===== config.mk =====
export PLATFORM = ihp-sg13g2
export DESIGN_NAME = data_pack
export DESIGN_NICKNAME = d
export VERILOG_FILES = /design/src/rtl/data_pack.sv
export SDC_FILE = /design/constraint.sdc
export NUM_CORES = 1
export LEC_CHECK = 0
export BUFFER_PORTS_ARGS = -buffer_cell sg13g2_buf_2
export CAP_MARGIN = 20
export CORE_ASPECT_RATIO = 0.9
export CORE_MARGIN = 24
export CORE_UTILIZATION = 41
export DETAILED_ROUTE_END_ITERATION = 10
export GPL_TIMING_DRIVEN = 0
export HOLD_SLACK_MARGIN = 0.05
export PLACE_DENSITY = 0.67
export SLEW_MARGIN = 20
export SYNTH_ARGS = -nofsm -noshare
export SYNTH_HDL_FRONTEND = slang
export SYNTH_SLANG_ARGS = --single-unit

===== constraint.sdc =====
create_clock -name clk -period 2.13 [get_ports clk]
set_clock_uncertainty 0.05 [all_clocks]
set_input_delay 0.639 -clock clk [delete_from_list [all_inputs] [get_ports clk]]
set_output_delay 0.639 -clock clk [all_outputs]
set_load 0.005 [all_outputs]

===== src/rtl/data_pack.sv =====
// Packs a framed stream of 7-bit symbols LSB-first into 32-bit words with sop/eop/fill framing.
// Valid/ready on both sides; one registered output stage.
module data_pack #(
  parameter int unsigned IN_WIDTH  = 7,
  parameter int unsigned OUT_WIDTH = 32
) (
  input  logic                 clk,
  input  logic                 rst,
  input  logic                 valid_in,
  output logic                 ready_out,
  input  logic [IN_WIDTH-1:0]  data_in,
  input  logic                 sop_in,
  input  logic                 eop_in,
  output logic                 valid_out,
  input  logic                 ready_in,
  output logic [OUT_WIDTH-1:0] data_out,
  output logic                 sop_out,
  output logic                 eop_out,
  output logic [5:0]           fill_out
);

  typedef enum logic [1:0] {StIdle, StPack, StFlush} state_e;

  state_e      state_q, state_d;
  logic [37:0] acc_q, acc_d;
  logic [5:0]  fill_q, fill_d;
  logic        first_q, first_d;

  logic        valid_q, valid_d;
  logic [31:0] data_q, data_d;
  logic        sop_q, sop_d;
  logic        eop_q, eop_d;
  logic [5:0]  fillo_q, fillo_d;

  logic        slot_free;
  logic        accept;
  logic [37:0] base_acc;
  logic [5:0]  base_fill;
  logic        base_first;
  logic [37:0] merged;
  logic [5:0]  total;

  assign slot_free = ~valid_q | ready_in;
  assign ready_out = rst & (state_q != StFlush) & slot_free;
  assign accept    = valid_in & ready_out;

  // A sop always restarts accumulation, discarding any partial packet.
  assign base_acc   = sop_in ? '0 : acc_q;
  assign base_fill  = sop_in ? 6'd0 : fill_q;
  assign base_first = sop_in ? 1'b1 : first_q;
  assign merged     = base_acc | ({31'b0, data_in} << base_fill);
  assign total      = base_fill + 6'd7;

  always_comb begin
    state_d = state_q;
    acc_d   = acc_q;
    fill_d  = fill_q;
    first_d = first_q;
    valid_d = valid_q & ~ready_in;
    data_d  = data_q;
    sop_d   = sop_q;
    eop_d   = eop_q;
    fillo_d = fillo_q;

    if (state_q == StFlush) begin
      if (slot_free) begin
        valid_d = 1'b1;
        data_d  = acc_q[31:0];
        sop_d   = 1'b0;
        eop_d   = 1'b1;
        fillo_d = fill_q;
        acc_d   = '0;
        fill_d  = 6'd0;
        first_d = 1'b0;
        state_d = StIdle;
      end
    end else if (accept && (state_q == StPack || sop_in)) begin
      if (!eop_in && total < 6'd32) begin
        acc_d   = merged;
        fill_d  = total;
        first_d = base_first;
        state_d = StPack;
      end else begin
        valid_d = 1'b1;
        data_d  = merged[31:0];
        sop_d   = base_first;
        first_d = 1'b0;
        if (eop_in && total <= 6'd32) begin
          eop_d   = 1'b1;
          fillo_d = total;
          acc_d   = '0;
          fill_d  = 6'd0;
          state_d = StIdle;
        end else begin
          eop_d   = 1'b0;
          fillo_d = 6'd32;
          acc_d   = merged >> 32;
          fill_d  = total - 6'd32;
          state_d = eop_in ? StFlush : StPack;
        end
      end
    end
  end

  always_ff @(posedge clk or negedge rst) begin
    if (!rst) begin
      state_q <= StIdle;
      acc_q   <= '0;
      fill_q  <= 6'd0;
      first_q <= 1'b0;
      valid_q <= 1'b0;
      data_q  <= '0;
      sop_q   <= 1'b0;
      eop_q   <= 1'b0;
      fillo_q <= 6'd0;
    end else begin
      state_q <= state_d;
      acc_q   <= acc_d;
      fill_q  <= fill_d;
      first_q <= first_d;
      valid_q <= valid_d;
      data_q  <= data_d;
      sop_q   <= sop_d;
      eop_q   <= eop_d;
      fillo_q <= fillo_d;
    end
  end

  assign valid_out = valid_q;
  assign data_out  = data_q;
  assign sop_out   = sop_q;
  assign eop_out   = eop_q;
  assign fill_out  = fillo_q;

endmodule


==> metrics.log <==
INFO  metric status = complete, but fails checks
INFO  metric failed_checks = max-fanout violations
INFO  metric power.net_switching = 1.48 mW
INFO  metric critPathCaptureType = flop
INFO  metric worst_setup_hold_path_clk_slew = 30 ps
INFO  metric power.leakage = 717 nW
INFO  metric clk_path_buf_depth = 2
INFO  metric fmax = 0.492 GHz
INFO  metric final_common_cell = dfrbpq_1
INFO  metric layout.cell_area.non_filler = 11000 sq um
INFO  metric cts-hold-fix-buffers = 0
INFO  metric wirelength = 24.8 mm
INFO  metric synth_seq_cells = 87
INFO  metric placeableCoreArea = 21400 sq um
INFO  metric wirelength_metal2 = 11.2 mm
INFO  metric fanout_violations = 1
INFO  metric gr-usage-all-layers = 8.46%
INFO  metric postRouteAntennaNets = 0
INFO  metric drv_slew = 0
INFO  metric clkSinkCount = 87
INFO  metric hpwl = 19.3 mm
INFO  metric worst_slew_pin_slew = 394 ps
INFO  metric synth_top_cell_area_share = 46.8%
INFO  metric final.period_utilization = 95.5%
INFO  metric io-pin-count = 55
INFO  metric vdd_drop_max = 0.0158 V
INFO  metric antenna_found_initial = 0
INFO  metric grt_use_metal4 = 0.484%
INFO  metric maxCapViolations = 0
INFO  metric htreeDepth = 4
INFO  metric ff2ff_path_depth = 11
INFO  metric placed_area = 9990 sq um
INFO  metric gr-usage-metal2 = 19.4%
INFO  metric r2r-end = fill_out[2]
INFO  metric slew_headroom = 84.3%
INFO  metric grt_first_pass_wirelength = 36.9 mm
INFO  metric r2r-start = fill_q[4]
INFO  metric drt-wirelength-per-cell = 34.6 um
INFO  metric gr-usage-metal3 = 14.3%
INFO  metric die_w = 205 um
INFO  metric antenna_cells = 0
INFO  metric place_congestion = 0.522
INFO  metric final.setup.tns = 0 ps
INFO  metric hold_path_class = reg2reg
INFO  metric worst_hold_margin = 229 ps
INFO  metric worstPathArrival = 2150 ps
INFO  metric drc = 0
INFO  metric portBuffers = 54
INFO  metric place_ws = -1000 ps
INFO  metric routed_via_density = 7.04
INFO  metric die_footprint = 38900 sq um
INFO  metric fin_ws = 95.7 ps
INFO  metric critical_path_class = in2reg
INFO  metric max_stage_delay = 160 ps
INFO  metric reg2reg_slack = 290 ps
INFO  metric min_period = 2030 ps
INFO  metric critical_path.most_common_cell = buf_4
INFO  metric area_growth_syn_to_layout = 20.5%
INFO  metric synthesis.instances = 576
INFO  metric clock_tree_from_tritoncts = built
INFO  metric first_iter_violations = 451
INFO  metric final_layout_size_suffix_gt1_share = 19.3%
INFO  metric clock_latency = 310 ps
INFO  metric layout_common_cells = dfrbpq_1 (85), o21ai_1 (81), nand2_1 (75), buf_2 (73), buf_1 (58)
INFO  metric hold_depth = 1
INFO  metric globalRoute.totalOverflow = 0
INFO  metric tap-cell-count = 0
INFO  metric yosys.cell_types.count = 37
INFO  metric synth_top_flop_cell = dfrbpq_1
INFO  metric finish.cell_count_without_fillers = 716
INFO  metric yosysTopAreaCell = dfrbpq_1
INFO  metric drt_pass1_iterations = 5
INFO  metric power.internal = 4.36 mW
INFO  metric die_h = 189 um
INFO  metric worst-endpoint-required = 2240 ps
INFO  metric setup_viol = 0
INFO  metric hold_path_startpoint = acc_q[32]
INFO  metric routed-via-count = 5044
INFO  metric crit_chain = buf_4 > buf_8 > buf_4 > nand2_1 > a221oi_1 > buf_4 > buf_4 > a21o_2 > buf_8 > buf_16 > buf_4 > nand3_1 > buf_2 > o21ai_1
INFO  metric syn_area = 9110 sq um
INFO  metric cts-buffers-inserted = 17
INFO  metric syn_nets = 589
INFO  metric wl_metal4 = 1.64 mm
INFO  metric first_global_vias = 5106
INFO  metric num-nets-final = 722
INFO  metric cp_max_stage_cell = buf_4
INFO  metric power.switching_fraction = 25.4%
INFO  metric grt_most_used_layer = Metal2
INFO  metric p_per_area = 533 nW/um^2
INFO  metric floorplan.initialDensity = 42.7%
INFO  metric pin_count_of_the_biggest_net_entering_global_routing = 17
INFO  metric power.sequential.fraction = 47.0%
INFO  metric endpoint_worst_hold = acc_q[32]
INFO  metric comb_power_share = 24.4%
INFO  metric synth.top_cells.by_area = dfrbpq_1 (47%), o21ai_1 (8.1%), nand2_1 (6.0%)
INFO  metric path_max_fanout = 8
INFO  metric syn-mean-instance-area = 15.8 sq um
INFO  metric seq_area_frac_synth = 46.8%
INFO  metric clk_root_buffer_cell = buf_8
INFO  metric placementRows = 36
INFO  metric power.clock.fraction = 28.6%
INFO  metric placedCellCount = 684
INFO  metric ys.warnings.count = 1
INFO  metric worst_setup_path_start_kind = input port
INFO  metric final_hold_viol_count = 0
INFO  metric wl_metal3 = 11.8 mm
INFO  metric filler_cell_count = 1249
==> cell type report <==
type | instances | area (sq um) | area share, %
plain buffers | 48 | 659 | 6.00
repair buffers | 114 | 1050 | 9.52
multi-input cells | 419 | 4080 | 37.2
inverters | 22 | 123 | 1.12
flip-flops and latches | 87 | 4270 | 38.9
clock inverters | 9 | 49.0 | 0.446
clock buffers | 17 | 749 | 6.83
==> metrics by stage <==
stage               utilization [%]  power, mW
floorplan                         -       3.57
finish                         51.4       5.85
detailed placement             46.8       4.15
CTS                            51.1       5.83
global route                   51.4       6.07
global placement               44.9       4.07
==> state kept, by name, indices dropped and copies added, names as in the netlist <==
| signal | cells |
|---|---|
| acc_q | 38 |
| data_out | 32 |
| eop_out | 1 |
| fill_out | 6 |
| fill_q | 5 |
| first_q | 1 |
| sop_out | 1 |
| state_q | 2 |
| valid_out | 1 |
==> worst max-delay path by stage <==
stage,from,cells after the start,slack [ps],to
finish,rst,14,100,data_out[30]
global route,rst,12,-10,acc_q[2]
CTS,rst,13,20,fill_out[2]
detailed placement,rst,14,-1000,fill_out[2]
global placement,rst,9,-810,data_out[30]
floorplan,sop_in,8,410,data_out[20]
==> power by group through the flow <==
stage | clock network (mW) | logic (mW) | registers [mW]
5_1_grt | 1.74 | 1.55 | 2.77
6_report | 1.67 | 1.43 | 2.75
3_5_place_dp | 0 | 1.38 | 2.77
4_1_cts | 1.68 | 1.40 | 2.75
3_3_place_gp | 0 | 1.31 | 2.76
2_1_floorplan | 0 | 0.822 | 2.75
==> worst max-delay path: cells and delay by family <==
family | cells | cell delay, ps
AOI/OAI and AO/OA | 3 | 350
and+or+nand+nor | 2 | 160
buffers and inverters | 9 | 980
==> cell usage after synthesis (3+ instances only) <==
| master | n |
|---|---|
| nor3_1 | 10 |
| buf_4 | 11 |
| nand2_1 | 75 |
| a221oi_1 | 15 |
| nor2b_1 | 12 |
| and3_1 | 10 |
| nor2_2 | 5 |
| buf_2 | 13 |
| nand3_1 | 19 |
| a21o_1 | 22 |
| buf_1 | 15 |
| and2_1 | 17 |
| buf_8 | 7 |
| or2_1 | 5 |
| o21ai_1 | 81 |
| a21oi_1 | 35 |
| nand4_1 | 3 |
| inv_1 | 20 |
| mux2_1 | 11 |
| dfrbpq_1 | 87 |
| nand2b_1 | 7 |
| nor4_1 | 6 |
| nor2_1 | 45 |
| a22oi_1 | 26 |
==> cells by family (layout without fill, tap and decap cells) <==
group                  after synthesis  count (layout)  share of synthesized area, %
AOI/OAI and AO/OA                  183             183                          20.7
buffers and inverters               70             210                          8.41
muxes                               14              14                          3.25
and+or+nand+nor                    222             222                          20.8
DFF                                 87              87                          46.8
==> routing by layer <==
metal	vias up	part of all wire, %
Metal3	272	48
Metal5	-	0.68
Metal2	2396	45
Metal1	2360	-
Metal4	16	6.6
==> repair_timing <==
| action | in CTS | in global routing |
|---|---|---|
| pin swaps | 2 | 2 |
| setup endpoints to repair | 86 | 30 |
| resized for setup | 23 | 9 |
| setup buffers | 4 | 3 |
Power figures use the tool's default switching activity.
